File: src/rtl/counter_pkg.sv
// Shared constants for the up/down modulo counter: count direction and boundary mode.
package counter_pkg;
  localparam logic DIR_UP    = 1'b1;
  localparam logic DIR_DN    = 1'b0;
  localparam int   MODE_WRAP = 0;
  localparam int   MODE_SAT  = 1;
endpackage

File: src/rtl/tick_prescaler.sv
// Enable divider: tick fires on the PRESCALE-th enabled cycle, then the count restarts.
module tick_prescaler #(
  parameter int PRESCALE = 1
) (
  input  logic clk,
  input  logic reset,
  input  logic en,
  input  logic restart,
  output logic tick
);
  localparam int            PW   = (PRESCALE > 1) ? $clog2(PRESCALE) : 1;
  localparam logic [PW-1:0] LAST = PW'(PRESCALE - 1);

  logic [PW-1:0] cnt;

  // With PRESCALE=1 LAST is 0, so cnt stays 0 and tick simply follows en.
  assign tick = en && (cnt == LAST);

  always_ff @(posedge clk) begin
    if (reset || restart) cnt <= '0;
    else if (en)          cnt <= (cnt == LAST) ? '0 : cnt + 1'b1;
  end
endmodule

File: src/rtl/updown_mod_counter.sv
// Up/down modulo-(MAX_VAL+1) counter with prescaled stepping, load, clear,
// wrap pulse and a sticky boundary flag.
module updown_mod_counter
  import counter_pkg::*;
#(
  parameter int WIDTH    = 4,
  parameter int MAX_VAL  = 9,
  parameter int PRESCALE = 1,
  parameter int SATURATE = 0
) (
  input  logic             clk,
  input  logic             reset,
  input  logic             en,
  input  logic             up_dn,
  input  logic             clear,
  input  logic             load,
  input  logic [WIDTH-1:0] load_val,
  output logic [WIDTH-1:0] count,
  output logic             tc,
  output logic             wrap,
  output logic             ovf
);
  localparam logic [WIDTH-1:0] MAXV = WIDTH'(MAX_VAL);

  generate
    if (MAX_VAL < 1 || (WIDTH < 31 && MAX_VAL > (1 << WIDTH) - 1)) begin : g_bad_max
      $error("updown_mod_counter: MAX_VAL out of range 1..2**WIDTH-1");
    end
    if (PRESCALE < 1) begin : g_bad_pre
      $error("updown_mod_counter: PRESCALE must be at least 1");
    end
  endgenerate

  logic             step;
  logic             at_top, at_bot, boundary;
  logic [WIDTH-1:0] step_val;

  tick_prescaler #(.PRESCALE(PRESCALE)) u_pre (
    .clk     (clk),
    .reset   (reset),
    .en      (en),
    .restart (clear | load),
    .tick    (step)
  );

  assign at_top   = (count == MAXV);
  assign at_bot   = (count == '0);
  assign tc       = en && ((up_dn == DIR_UP) ? at_top : at_bot);
  assign boundary = step && ((up_dn == DIR_UP) ? at_top : at_bot);

  always_comb begin
    step_val = count;
    if (up_dn == DIR_UP) begin
      if (!at_top)                 step_val = count + 1'b1;
      else if (SATURATE == MODE_WRAP) step_val = '0;
    end else begin
      if (!at_bot)                 step_val = count - 1'b1;
      else if (SATURATE == MODE_WRAP) step_val = MAXV;
    end
  end

  always_ff @(posedge clk) begin
    if (reset) begin
      count <= '0;
      wrap  <= 1'b0;
      ovf   <= 1'b0;
    end else if (clear) begin
      count <= '0;
      wrap  <= 1'b0;
      ovf   <= 1'b0;
    end else if (load) begin
      // Out-of-range loads clamp so count never leaves 0..MAX_VAL.
      count <= (load_val > MAXV) ? MAXV : load_val;
      wrap  <= 1'b0;
    end else begin
      wrap <= boundary && (SATURATE == MODE_WRAP);
      if (step)     count <= step_val;
      if (boundary) ovf   <= 1'b1;
    end
  end
endmodule

File: config.mk
export PLATFORM = ihp-sg13g2
export DESIGN_NAME = updown_mod_counter
export DESIGN_NICKNAME = d
export VERILOG_FILES = /design/src/rtl/counter_pkg.sv /design/src/rtl/tick_prescaler.sv /design/src/rtl/updown_mod_counter.sv
export SDC_FILE = /design/constraint.sdc
export NUM_CORES = 1
export LEC_CHECK = 0
export BUFFER_PORTS_ARGS = -buffer_cell sg13g2_buf_2
export CAP_MARGIN = 25
export CORE_AREA = 17 17 80 83
export CTS_BUF_LIST = sg13g2_buf_4 sg13g2_buf_8 sg13g2_buf_16
export DETAILED_ROUTE_END_ITERATION = 7
export DIE_AREA = 0 0 97 100
export PLACE_DENSITY = 0.36
export SYNTH_ARGS = -nofsm -noshare
export SYNTH_HDL_FRONTEND = slang
export SYNTH_SLANG_ARGS = --single-unit
File: constraint.sdc
create_clock -name clk -period 2.11 [get_ports clk]
set_input_delay 0.3165 -clock clk [delete_from_list [all_inputs] [get_ports clk]]
set_output_delay 0.3165 -clock clk [all_outputs]
set_load 0.01 [all_outputs]
File: ihp-sg13g2_excerpts/config.mk
# Some lines of ihp-sg13g2/config.mk
# A value set with ?= is a default, which the design's own settings replace.
export DONT_USE_CELLS += \
sg13g2_lgcp_1 \
sg13g2_sighold \
sg13g2_slgcp_1 \
sg13g2_dfrbp_2
export IO_PLACER_V ?= Metal2
export IO_PLACER_H ?= Metal3
export MIN_ROUTING_LAYER    ?= Metal2
export MAX_ROUTING_LAYER    ?= Metal5
File: ihp-sg13g2_excerpts/tech.lef
# Some lines of ihp-sg13g2/lef/sg13g2_tech.lef
LAYER Metal2
  TYPE ROUTING ;
  DIRECTION VERTICAL ;
  PITCH 0.48 ;
  WIDTH 0.20 ;
END Metal2
LAYER Metal3
  TYPE ROUTING ;
  DIRECTION HORIZONTAL ;
  PITCH 0.42 ;
  WIDTH 0.20 ;
END Metal3
LAYER Metal4
  TYPE ROUTING ;
  DIRECTION VERTICAL ;
  PITCH 0.48 ;
  WIDTH 0.20 ;
END Metal4
LAYER Metal5
  TYPE ROUTING ;
  DIRECTION HORIZONTAL ;
  PITCH 0.42 ;
  WIDTH 0.20 ;
END Metal5
# Some lines of ihp-sg13g2/lef/sg13g2_stdcell.lef
SITE CoreSite
  CLASS CORE ;
  SIZE 0.48 BY 3.78 ;
END CoreSite
File: ihp-sg13g2_excerpts/setRC.tcl
# Some lines of ihp-sg13g2/setRC.tcl
# kohm/um and pF/um, for estimates until the routed wires are extracted.
set_layer_rc -layer Metal2 -resistance 2.53519E-03 -capacitance 1.69121E-04
set_layer_rc -layer Metal3 -resistance 1.54329E-03 -capacitance 1.82832E-04
set_layer_rc -layer Metal4 -resistance 6.31424E-04 -capacitance 1.66454E-04
set_layer_rc -layer Metal5 -resistance 6.84051E-04 -capacitance 8.57431E-05
set_wire_rc -signal -resistance 2.07259E-03 -capacitance 1.73072E-04
set_wire_rc -clock -resistance 2.48603E-03 -capacitance 1.44812E-04
File: ihp-sg13g2_excerpts/cells.lib
/* An excerpt, not the whole library; the values are those that the flow read. It holds, for a
   selection of cell families, the type with the most total area after synthesis of run 1. Some
   cells of the worst setup path after synthesis of run 1 are included. Some of that path's arcs
   have their delay table, with only the index points near the path's slews and loads. Further
   tables are examples, with their first few index points only. Other cells, attributes and tables
   are omitted. */
/* ihp-sg13g2/lib/sg13g2_stdcell_typ_1p20V_25C.lib */
library (sg13g2_stdcell_typ_1p20V_25C) {
  delay_model : table_lookup;
  capacitive_load_unit (1,pf);
  leakage_power_unit : "1pW";
  time_unit : "1ns";
  voltage_unit : "1V";
  nom_temperature : 25;
  nom_voltage : 1.2;
  operating_conditions (sg13g2_stdcell_typ_1p20V_25C) {
    process : 1;
    temperature : 25;
    voltage : 1.2;
  }
  power_lut_template (POWER_7x7ds1) {
    variable_1 : input_transition_time;
    variable_2 : total_output_net_capacitance;
  }
  lu_table_template (TIMING_DELAY_7x7ds1) {
    variable_1 : input_net_transition;
    variable_2 : total_output_net_capacitance;
  }
  power_lut_template (passive_POWER_7x1ds1) {
    variable_1 : input_transition_time;
  }
  cell (sg13g2_a21oi_1) {
    area : 9.072;
    cell_leakage_power : 114.477;
    pin (Y) {
      direction : "output";
      function : "!((A1*A2)+B1)";
      max_capacitance : 0.3;
      timing () {
        related_pin : "A2";
        timing_sense : negative_unate;
        timing_type : combinational;
        cell_fall (TIMING_DELAY_7x7ds1) {
          index_1 ("0.0186, 0.0966, 0.174");
          index_2 ("0.001, 0.0234");
          values ( \
            "0.0437264, 0.138243", \
            "0.0725252, 0.175583", \
            "0.0914559, 0.207923" \
          );
        }
      }
      internal_power () {
        related_pin : "B1";
        rise_power (POWER_7x7ds1) {
          index_1 ("0.0186, 0.0966, 0.174");
          index_2 ("0.001, 0.0234, 0.039");
          values ( \
            "0.00220478, 0.00264468, 0.0026041", \
            "0.00214634, 0.00240001, 0.00244723", \
            "0.00229774, 0.00232475, 0.00238325" \
          );
        }
      }
    }
    pin (A1) {
      direction : "input";
      capacitance : 0.00301392;
      rise_capacitance : 0.00298592;
      fall_capacitance : 0.00304192;
    }
    pin (A2) {
      direction : "input";
      capacitance : 0.00304949;
      rise_capacitance : 0.00309582;
      fall_capacitance : 0.00300316;
    }
    pin (B1) {
      direction : "input";
      capacitance : 0.00287829;
      rise_capacitance : 0.0029488;
      fall_capacitance : 0.00280779;
    }
  }
  cell (sg13g2_and2_1) {
    area : 9.072;
    pin (X) {
      direction : "output";
      function : "(A*B)";
      max_capacitance : 0.3;
      timing () {
        related_pin : "B";
        timing_sense : positive_unate;
        timing_type : combinational;
        cell_rise (TIMING_DELAY_7x7ds1) {
          index_1 ("0.0186, 0.0966");
          index_2 ("0.001, 0.0234");
          values ( \
            "0.0708644, 0.139707", \
            "0.101782, 0.171414" \
          );
        }
      }
    }
    pin (A) {
      direction : "input";
      capacitance : 0.00254256;
      rise_capacitance : 0.00254437;
      fall_capacitance : 0.00254074;
    }
    pin (B) {
      direction : "input";
      capacitance : 0.00253612;
      rise_capacitance : 0.0025895;
      fall_capacitance : 0.00248274;
    }
  }
  cell (sg13g2_dfrbpq_1) {
    area : 48.9888;
    cell_leakage_power : 510.516;
    pin (Q) {
      direction : "output";
      function : "IQ";
      max_capacitance : 0.3;
    }
    pin (CLK) {
      direction : "input";
      capacitance : 0.00276968;
      rise_capacitance : 0.00296935;
      fall_capacitance : 0.00253673;
      internal_power () {
        rise_power (passive_POWER_7x1ds1) {
          index_1 ("0.0186, 0.0966");
          values ( \
            "0.0110468, 0.0106605" \
          );
        }
      }
    }
    pin (D) {
      direction : "input";
      capacitance : 0.00141962;
      rise_capacitance : 0.00140953;
      fall_capacitance : 0.00142972;
    }
    pin (RESET_B) {
      direction : "input";
      capacitance : 0.00508666;
      rise_capacitance : 0.00509659;
      fall_capacitance : 0.00507838;
    }
    ff (IQ,IQN) {
      clear : "RESET_B'";
      clocked_on : "CLK";
      next_state : "D";
    }
  }
  cell (sg13g2_nor2_1) {
    area : 7.2576;
    cell_leakage_power : 82.9235;
    pin (Y) {
      direction : "output";
      function : "!(A+B)";
      max_capacitance : 0.3;
    }
    pin (A) {
      direction : "input";
      capacitance : 0.00304068;
      rise_capacitance : 0.00301218;
      fall_capacitance : 0.00306918;
    }
    pin (B) {
      direction : "input";
      capacitance : 0.00291906;
      rise_capacitance : 0.00299277;
      fall_capacitance : 0.00284534;
    }
  }
  cell (sg13g2_nor3_1) {
    area : 9.072;
    pin (Y) {
      direction : "output";
      function : "!(A+B+C)";
      max_capacitance : 0.3;
      timing () {
        related_pin : "B";
        timing_sense : negative_unate;
        timing_type : combinational;
        cell_rise (TIMING_DELAY_7x7ds1) {
          index_1 ("0.0186, 0.0966");
          index_2 ("0.001, 0.0234");
          values ( \
            "0.0713288, 0.270165", \
            "0.0964829, 0.298894" \
          );
        }
      }
    }
    pin (A) {
      direction : "input";
      capacitance : 0.00301098;
      rise_capacitance : 0.00297013;
      fall_capacitance : 0.00305182;
    }
    pin (B) {
      direction : "input";
      capacitance : 0.00302226;
      rise_capacitance : 0.00301265;
      fall_capacitance : 0.00303188;
    }
    pin (C) {
      direction : "input";
      capacitance : 0.00289876;
      rise_capacitance : 0.00297618;
      fall_capacitance : 0.00282134;
    }
  }
  cell (sg13g2_or4_1) {
    area : 14.5152;
    cell_leakage_power : 124.109;
    pin (X) {
      direction : "output";
      function : "(A+B+C+D)";
      max_capacitance : 0.3;
    }
    pin (A) {
      direction : "input";
      capacitance : 0.00258785;
      rise_capacitance : 0.00260102;
      fall_capacitance : 0.00257468;
    }
    pin (B) {
      direction : "input";
      capacitance : 0.00249715;
      rise_capacitance : 0.00253225;
      fall_capacitance : 0.00246206;
    }
    pin (C) {
      direction : "input";
      capacitance : 0.00246439;
      rise_capacitance : 0.00251537;
      fall_capacitance : 0.00241342;
    }
    pin (D) {
      direction : "input";
      capacitance : 0.00238229;
      rise_capacitance : 0.00248657;
      fall_capacitance : 0.00227801;
    }
  }
}
==> The excerpt's cells in the synthesized netlist of run 1 <==
{ "synth_cells_by_type": {"columns": ["cell_type", "n", "area_um2"], "rows": [
  ["dfrbpq_1", 6, 293.9],
  ["a21oi_1", 5, 45.4],
  ["or4_1", 3, 43.5],
  ["nor2_1", 5, 36.3],
  ["nor3_1", 4, 36.3],
  ["and2_1", 1, 9.1],
  ["other types (17)", 29, 306.6],
  ["total", 53, 771.1]
]} }

==> Worst setup path after synthesis of run 1, arc by arc <==
Ideal clock, no wire load.
{ "synth_path_start": {"kind": "in2out", "port_arrival_ns": 0.3165} }
{ "synth_arcs": {"columns": ["cell_type", "pins", "edges", "input_transition_ns", "fanout", "output_load_pF", "arc_delay_ns"], "rows": [
  ["and2_1", "B -> X", "rise -> rise", 0.0000, 2, 0.0062, 0.0793],
  ["a21oi_1", "A2 -> Y", "rise -> fall", 0.0390, 2, 0.0054, 0.0704],
  ["nor3_1", "B -> Y", "fall -> rise", 0.0741, 1, 0.0100, 0.1701]
]} }
{ "synth_capture": {"arrival_ns": 0.6363, "t_required_ns": 1.7935, "path_slack_ns": 1.1572} }

==> summary.md, run 1 <==
| Metric | Value |
|---|---|
| Max-fanout violation count | 0 |
| Reg2reg start | count[0] |
| Startpoint type of the worst setup path | flop |
| Final nets | around 90 |
| First-pass iteration count of the detailed router | 4 |
| Worst setup EP type | primary output |
| Non-filler instance count after layout | between 70 and 80 |
| Max incr delay on CP | 0.20 ns |
| FF-to-FF End | ovf |
| Fin. Hold Viols | 0 |
| Syn Area/Cell | about 15 µm² |
| CTS resizes | 0 |
| Ant diodes | 0 |
| Share of cells above drive strength 1 | 25.32% |
| Avg Vias per Cell | 5.519 |
| Delay-heaviest family, CP | buffers and inverters |
| Critical path origin | count[0] |
| DP HPWL | around 1.4 mm |
| Critical-path maximum fanout | 7 |
| Fill cells | 284 |
| Effective utilization at floorplan | 20.43% |
| Final WS setup | ~0.81 ns |
| Clock Latency Late Sink | 0.16 ns |
| Slew Limit Fails | 0 |
| Register area share after synthesis | 38.12% |
| FP Rows | 16 |
| Post-synth top area cell | dfrbpq_1 |
| Leakage | 173.0 nW |
| Crit path buf inv count | 2 |
| CP arrival | between 0.9 and 1 ns |
| # Post-CTS Setup Buffers | 0 |
| Synth warn | 1 |
| Syn Std Cell Area | 771.1 µm² |
| Reg-to-reg slack, setup | between 1 and 1.5 ns |
| Worst slack, placed | 0.9631 ns |
| Final WL | around 1.7 mm |
| First-pass GRT wire length | 2.714 mm |
| Placed insts | 76 |
| Hold Crit Class | flop to flop |
| Critical path endpoint | tc |
| Crit path time final | approximately 1.3 ns |
| CTS Buf Count | 3 |
| Count of different cell masters after synthesis | 23 |
| Share of the synthesized area in the top cell type | 38.12% |
| Fmax | 771.4 MHz |
| H-tree depth | 1 |
| Placeable Area | 3774 µm² |
| Global-route total usage across every layer | 2.697% |
| Unrepaired setup endpoints after global routing | no |
| Number of max-cap violations | 0 |
| P per Cell Area | 278.5 nW/µm² |
| Tap Cells | 0 |
| Number of remaining DRC errors | 0 |
| Slew HR | around 94% |
| Gp weighted congestion | between 0.4 and 0.5 |
| Setup TNS | 0 ns |
| Wirelength per Cell | between 20 and 25 µm |
| Synth area leaders | dfrbpq_1 (38%), a21oi_1 (5.9%), a221oi_1 (5.6%) |
| CTS tree | done |
| Critical path depth | 5 |
| Worst-margin pin slew | 0.1585 ns |
| Total gr overflow | 0 |
| Die Area | ~9700 µm² |
| Status | completed |
| Port bufs | 16 |
| R2R depth | 5 |
| Detailed Route Iter0 Violations | 15 |
| Worst-path clk slew | 0.03 ns |
| Cts hold-fix bufs | 0 |
| IO Pins | 17 |
| Antenna Violating Nets Remaining | 0 |
| Largest net degree at the start of global routing | 9 |
| Clock Skew | 0.0003336 ns |
| Height of the chip | ~100 µm |
| Final setup fails | 0 |
| Vias in the first global route | 460 |
| Critical Path RT | 1.79 ns |
| Gate Count Post-Synth | 53 |
| Setup CP Type | flop to primary output |
| Clk sink count | 6 |
| Die Wd | slightly below 100 µm |
| Via count | 436 |
| Initial antenna violation count | 0 |
| Worst-path cell chain | buf_1 > and2_1 > a21oi_1 > nor3_1 > buf_2 |
| Root Buffer | buf_4 |
| Peak supply drop | 1.080 mV |
| Fin crit share | roughly three fifths |
| Yosys reg bits | 6 |
| Longest Clk Path Bufs | 2 |
| Area delta synth->final | 28.94% |
| Critical-path top delay cell | dfrbpq_1 |
## flip-flops by register name, indices dropped and copies added, names as in the netlist
name and cells:
wrap 1, count 4, ovf 1
## logic make-up (layout without fill, tap and decap cells)
kind of cell | count (synthesis) | after routing | synth area share [%]
simple gates | 27 | 27 | 34.59
compound gates | 10 | 10 | 13.88
flops | 6 | 6 | 38.12
buf+inv | 6 | 27 | 6.824
xor+xnor | 3 | 3 | 5.647
other cells | 1 | 6 | 0.9412
## routing by layer
layer / up-vias / global-route usage (%) / routed length [µm]
Metal5: - / 0 / 0
Metal4: 0 / 0 / 8
Metal3: 2 / 4.899 / 886
Metal2: 191 / 6.020 / 821
Metal1: 243 / - / -
## how the worst min path moves through the flow
stage,start,endpoint,cells past startpoint
after global routing,ovf,ovf,2
after CTS,ovf,ovf,2
after detailed placement,ovf,ovf,2
after floorplan,ovf,ovf,2
final,ovf,ovf,2
after global placement,ovf,ovf,2
## layout make-up
cell class	count	area, µm²	share of cell area [%]
clock buffer	3	43.55	4.380
inverter	4	21.77	2.190
multi-input combinational	40	417.3	41.97
sequential	6	293.9	29.56
tie	6	43.55	4.380
timing repair buffer	20	174.2	17.52
## layout by cell type (no fill, tap or decap), drive strengths merged
master	n
or3	1
o21ai	2
xor2	1
nor2	5
and2	1
nand4	1
nor3	4
tiehi	6
nor4	2
inv	4
and3	2
a21oi	5
nand2b	2
or4	3
xnor2	2
or2	1
dfrbpq	6
buf	23
nand3	2
a221oi	3
nand2	3
## tightest hold or removal path, stage by stage, from the launching register on
cell      delay, ns
dfrbpq_1       0.18
inv_1          0.03
a21oi_1        0.05
## synthesized netlist by cell type, drive strengths merged
master / n
dfrbpq: 6
or2: 1
xnor2: 2
a221oi: 3
xor2: 1
nor3: 4
and2: 1
or4: 3
and3: 2
o21ai: 2
nand4: 1
nor4: 2
buf: 2
nor2: 5
tiehi: 1
inv: 4
nand2b: 2
nand3: 2
or3: 1
nand2: 3
a21oi: 5
## stage by stage
| stage | total power, W | utilization (%) | area [µm²] | hold WS [ns] |
|---|---|---|---|---|
| after floorplan | 0.0001849 | - | 807.4 | 0.2930 |
| after global placement | 0.0002014 | 25.19 | 950.7 | 0.2913 |
| after detailed placement | 0.0002004 | 25.19 | 950.7 | 0.2853 |
| after CTS | 0.0002810 | 26.35 | 994.3 | 0.2959 |
| after global routing | 0.0002909 | 26.35 | 994.3 | 0.3258 |
| final | 0.0002769 | 26.35 | 994.3 | 0.2908 |
## power breakdown
| part | internal [W] | total (W) | switching [W] |
|---|---|---|---|
| Combinational | 0.0000168 | 0.0000384 | 0.0000216 |
| Clock | 0.0000517 | 0.0000780 | 0.0000262 |
| Sequential | 0.000159 | 0.000160 | 0.00000165 |
Power figures use the tool's default switching activity.
==> run 2: changes to the inputs <==
clock period = 1.3 ns   (was 2.11 ns; I/O delays follow)
==> summary.md, run 2 (synthesis gave the netlist of run 1 again) <==
| Metric | Value |
|---|---|
| Effective utilization at floorplan | 20.43% |
| P per Cell Area | 455.7 nW/µm² |
| Height of the chip | ~100 µm |
| Total gr overflow | 0 |
| R2R depth | 5 |
| Die Area | between 9000 and 10000 µm² |
| FP Rows | 16 |
| Fill cells | about 280 |
| Vias in the first global route | a little under 500 |
| Critical-path maximum fanout | 7 |
| Final setup fails | 0 |
| Gp weighted congestion | 0.4756 |
| Max-fanout violation count | 0 |
| Most frequent cells in the layout | buf_2 (16), dfrbpq_1 (6), tiehi (6), a21oi_1 (5), nor2_1 (5) |
| Fmax | 866.7 MHz |
| Detailed Route Iter0 Violations | 35 |
| Slew Limit Fails | 0 |
| Avg Vias per Cell | 5.582 |
| Final nets | 91 |
| Placed inst area | 950.7 µm² |
| Max reg flops | 4 |
| Number of remaining DRC errors | 0 |
| Status | completed |
| Crit path time final | 1.154 ns |
| Worst-path clk slew | about 0.030 ns |
| Biggest regs | count: 4 flops, ovf: 1 flops, wrap: 1 flops |
| IO Pins | 17 |
| Worst setup EP type | primary output |
| Fin. Hold Viols | 0 |
| First-pass iteration count of the detailed router | 4 |
| Cts hold-fix bufs | 0 |
| Placeable Area | 3774 µm² |
| Slew HR | between 90% and 100% |
| Largest Register | count |
| Setup CP Type | flop to primary output |
| Unrepaired setup endpoints after global routing | no |
| Number of max-cap violations | 0 |
| Register area | 293.9 µm² |
| CTS resizes | 0 |
| Hold Crit Class | primary input to flop |
| CTS tree | done |
| Clk sink count | 6 |
| H-tree depth | 1 |
| CTS Buf Count | 3 |
| Via count | between 400 and 500 |
| Multi-input logic area | 417.3 µm² |
| Global-route total usage across every layer | 3.076% |
| Tap Cells | 0 |
| DP HPWL | approximately 1.5 mm |
| Initial antenna violation count | 0 |
| Critical Path RT | around 1.1 ns |
| WHS Path Cells | 2 |
| Antenna Violating Nets Remaining | 0 |
| Clock Skew | 0.0006483 ns |
| Fin crit share | 88.76% |
| Final WL | ~1.9 mm |
| First-pass GRT wire length | 3.031 mm |
| Design area | 994.3 µm² |
| Area delta synth->final | 28.94% |
| CP arrival | around 0.96 ns |
| # Post-CTS Setup Buffers | 0 |
| Peak supply drop | 1.161 mV |
| Longest Clk Path Bufs | 2 |
| Share of cells above drive strength 1 | around 25% |
| Most common cell after layout, fill and taps aside | buf_2 |
| Largest net degree at the start of global routing | 8 |
| Root Buffer | buf_4 |
| Setup TNS | 0 ns |
| Port bufs | 16 |
| Wirelength per Cell | 23.67 µm |
| Die Wd | just under 100 µm |
| Leakage | 173.4 nW |
| Worst-margin pin slew | 0.1582 ns |
| Ant diodes | 0 |
| Clock Latency Late Sink | 0.16 ns |
| Startpoint type of the worst setup path | flop |
[run 2: metrics by stage]
stage	std cells	util, %	hold WS (ns)	worst slack (ns)	total power, W
finish	79	26.35	0.2317	0.1462	0.0004531
global route	79	26.35	0.2448	0.01401	0.0004829
floorplan	58	-	0.2798	0.4300	0.0003001
global placement	76	25.19	0.2902	0.2985	0.0003271
detailed placement	76	25.19	0.2828	0.2931	0.0003257
CTS	79	26.35	0.2320	0.1451	0.0004609
[run 2: cell type report]
type | count | area share [%]
Multi-Input combinational cell | 40 | 41.97
Sequential cell | 6 | 29.56
Timing Repair Buffer | 20 | 17.52
Clock buffer | 3 | 4.380
Tie cell | 6 | 4.380
Inverter | 4 | 2.190
[run 2: report_power, final]
group	total, W	switching (W)	internal (W)
Sequential	0.000262	0.00000427	0.000258
Clock	0.000130	0.0000454	0.0000840
Combinational	0.0000615	0.0000342	0.0000273
[run 2: critical path, cell delays in order (launching register included)]
cell and delay, ns:
dfrbpq_1 0.20, buf_1 0.16, and2_1 0.13, a21oi_1 0.08, nor3_1 0.11, buf_2 0.11
[run 2: metal layers]
layer	share of wire (%)	GRT usage [%]	vias to the layer above	wire length, µm
Metal1	-	-	243	-
Metal5	0	0	-	0
Metal4	0.80	0	0	15
Metal3	50	5.203	6	930
Metal2	49	7.405	192	924
[run 2: worst paths after layout]
path | from | to | slack, ns
max | count[0] | tc | 0.15
min | load | count[1] | 0.23
max reg2reg | count[0] | count[3] | 0.28
min reg2reg | ovf | ovf | 0.29
==> run 3: changes to the inputs <==
GPL_TIMING_DRIVEN = 1   (was unset)
clock period = 1.1 ns   (was 1.3 ns; I/O delays follow)
==> summary.md, run 3 (synthesis gave the netlist of run 1 again) <==
| Metric | Value |
|---|---|
| Die Wd | ~97 µm |
| Max reg flops | 4 |
| CTS Buf Count | 3 |
| Worst setup EP type | primary output |
| Max incr delay on CP | 0.24 ns |
| Hold EP | count[2] |
| Slew HR | ~94% |
| Setup CP Type | flop to primary output |
| Psw | 0.0001005 W |
| Worst-margin pin slew | 0.1477 ns |
| Int Pwr | 0.0004360 W |
| Hold Crit Class | primary input to flop |
| P per Cell Area | 539.8 nW/µm² |
| Biggest regs | count: 4 flops, ovf: 1 flops, wrap: 1 flops |
| Root Buffer | buf_4 |
| Clk sink count | 6 |
| Placeable Area | 3774 µm² |
| Final WL | approximately 1.8 mm |
| Setup TNS | 0 ns |
| Hold Startpoint | load_val[2] |
| Unrepaired setup endpoints after global routing | no |
| Final setup fails | 0 |
| Largest net degree at the start of global routing | 8 |
| Max-fanout violation count | 0 |
| Ant diodes | 0 |
| Fin crit share | about nine tenths |
| Critical Path RT | 0.94 ns |
| Worst-path clk slew | approximately 0.030 ns |
| R2R depth | 5 |
| Initial antenna violation count | 0 |
| Critical-path maximum fanout | 7 |
| Final nets | slightly above 90 |
| Area delta synth->final | 28.94% |
| Net Sw Frac | 18.72% |
| Number of max-cap violations | 0 |
| Clock Latency Late Sink | about 0.16 ns |
| First-pass iteration count of the detailed router | 3 |
| Most common cell after layout, fill and taps aside | buf_2 |
| Die Area | 9700 µm² |
| Port bufs | 16 |
| Crit path time final | 0.9939 ns |
| Wirelength per Cell | 22.87 µm |
| Cts hold-fix bufs | 0 |
| Number of remaining DRC errors | 0 |
| Total gr overflow | 0 |
| Global-route total usage across every layer | 2.920% |
| Fmax | between 1000 and 1500 MHz |
| Detailed Route Iter0 Violations | 48 |
| WHS Path Cells | 3 |
| Startpoint type of the worst setup path | flop |
| Leakage | 173.0 nW |
| Worst-path cell chain | and2_1 > a21oi_1 > nor3_1 > buf_2 |
| Most frequent cells in the layout | buf_2 (16), dfrbpq_1 (6), tiehi (6), a21oi_1 (5), nor2_1 (5) |
| FP Rows | 16 |
| Status | completed |
| FF-to-FF End | count[1] |
| Via count | between 400 and 500 |
| Slew Limit Fails | 0 |
| Peak supply drop | 2.518 mV |
| Worst slack, placed | 0.1804 ns |
| Delay-heaviest family, CP | flip-flops |
| CP arrival | 0.83 ns |
| Reg2reg start | count[0] |
| Crit path buf inv count | 1 |
| # Post-CTS Setup Buffers | 0 |
| Critical-path top delay cell | dfrbpq_1 |
| Fin. Hold Viols | 0 |
| DP HPWL | 1.488 mm |
| Clock power frac | between 20 and 30% |
| CTS resizes | 0 |
| H-tree depth | 1 |
| Avg Vias per Cell | 5.582 |
| Vias in the first global route | approximately 470 |
| Largest Register | count |
| Antenna Violating Nets Remaining | 0 |
| Register share of total power | 58.0% |
| First-pass GRT wire length | 2.973 mm |
| Comb pwr share | 13.2% |
| Height of the chip | 100 µm |
| Final WS setup | 0.1061 ns |
| Effective utilization at floorplan | 20.43% |
| IO Pins | 17 |
| Tap Cells | 0 |
| CTS tree | done |
| Clock Skew | 0.001933 ns |
| Share of cells above drive strength 1 | 25.32% |
| Gp weighted congestion | 0.4750 |
| Reg-to-reg slack, setup | 0.16 ns |
| Longest Clk Path Bufs | 2 |
## run 3: worst min-delay path: stages
cell	delay (ns)
buf_2	0.07
nand3_1	0.04
nand3_1	0.05
## run 3: cell type report
class / count / area, µm²
clock buffer: 3 / 43.55
fill: 282 / 2780
inverter: 4 / 21.77
multi-input combinational: 40 / 417.3
sequential: 6 / 293.9
tie: 6 / 43.55
timing repair buffer: 20 / 174.2
## run 3: power groups by stage
stage | combinational [W] | clock, W | sequential (W)
2_1_floorplan | 0.0000405 | 0 | 0.000314
3_3_place_gp | 0.0000725 | 0 | 0.000314
3_5_place_dp | 0.0000711 | 0 | 0.000314
4_1_cts | 0.0000714 | 0.000160 | 0.000311
5_1_grt | 0.0000800 | 0.000172 | 0.000312
6_report | 0.0000707 | 0.000155 | 0.000311
## run 3: metal layers
metal / wire [µm] / up-vias / track usage (%)
Metal2: 892 / 196 / 6.819
Metal5: 0 / - / 0
Metal1: - / 243 / -
Metal4: 5 / 0 / 0
Metal3: 909 / 2 / 5.089
## run 3: worst max-delay path by stage
| stage | from | endpoint | slack [ns] | depth (start not counted) |
|---|---|---|---|---|
| floorplan | count[0] | count[1] | 0.23 | 5 |
| global placement | count[0] | count[1] | 0.21 | 5 |
| detailed placement | count[0] | count[1] | 0.18 | 5 |
| CTS | count[0] | tc | 0.11 | 4 |
| global route | count[0] | tc | 0.05 | 4 |
| finish | count[0] | tc | 0.11 | 4 |
## run 3: stage by stage
step | total power, W | utilization (%) | area (µm²) | hold slack, ns | std cells
floorplan | 0.0003546 | - | 807.4 | 0.2498 | 58
global placement | 0.0003866 | 25.19 | 950.7 | 0.2866 | 76
detailed placement | 0.0003851 | 25.19 | 950.7 | 0.2839 | 76
CTS | 0.0005426 | 26.35 | 994.3 | 0.2031 | 79
global route | 0.0005636 | 26.35 | 994.3 | 0.2111 | 79
finish | 0.0005367 | 26.35 | 994.3 | 0.2010 | 79
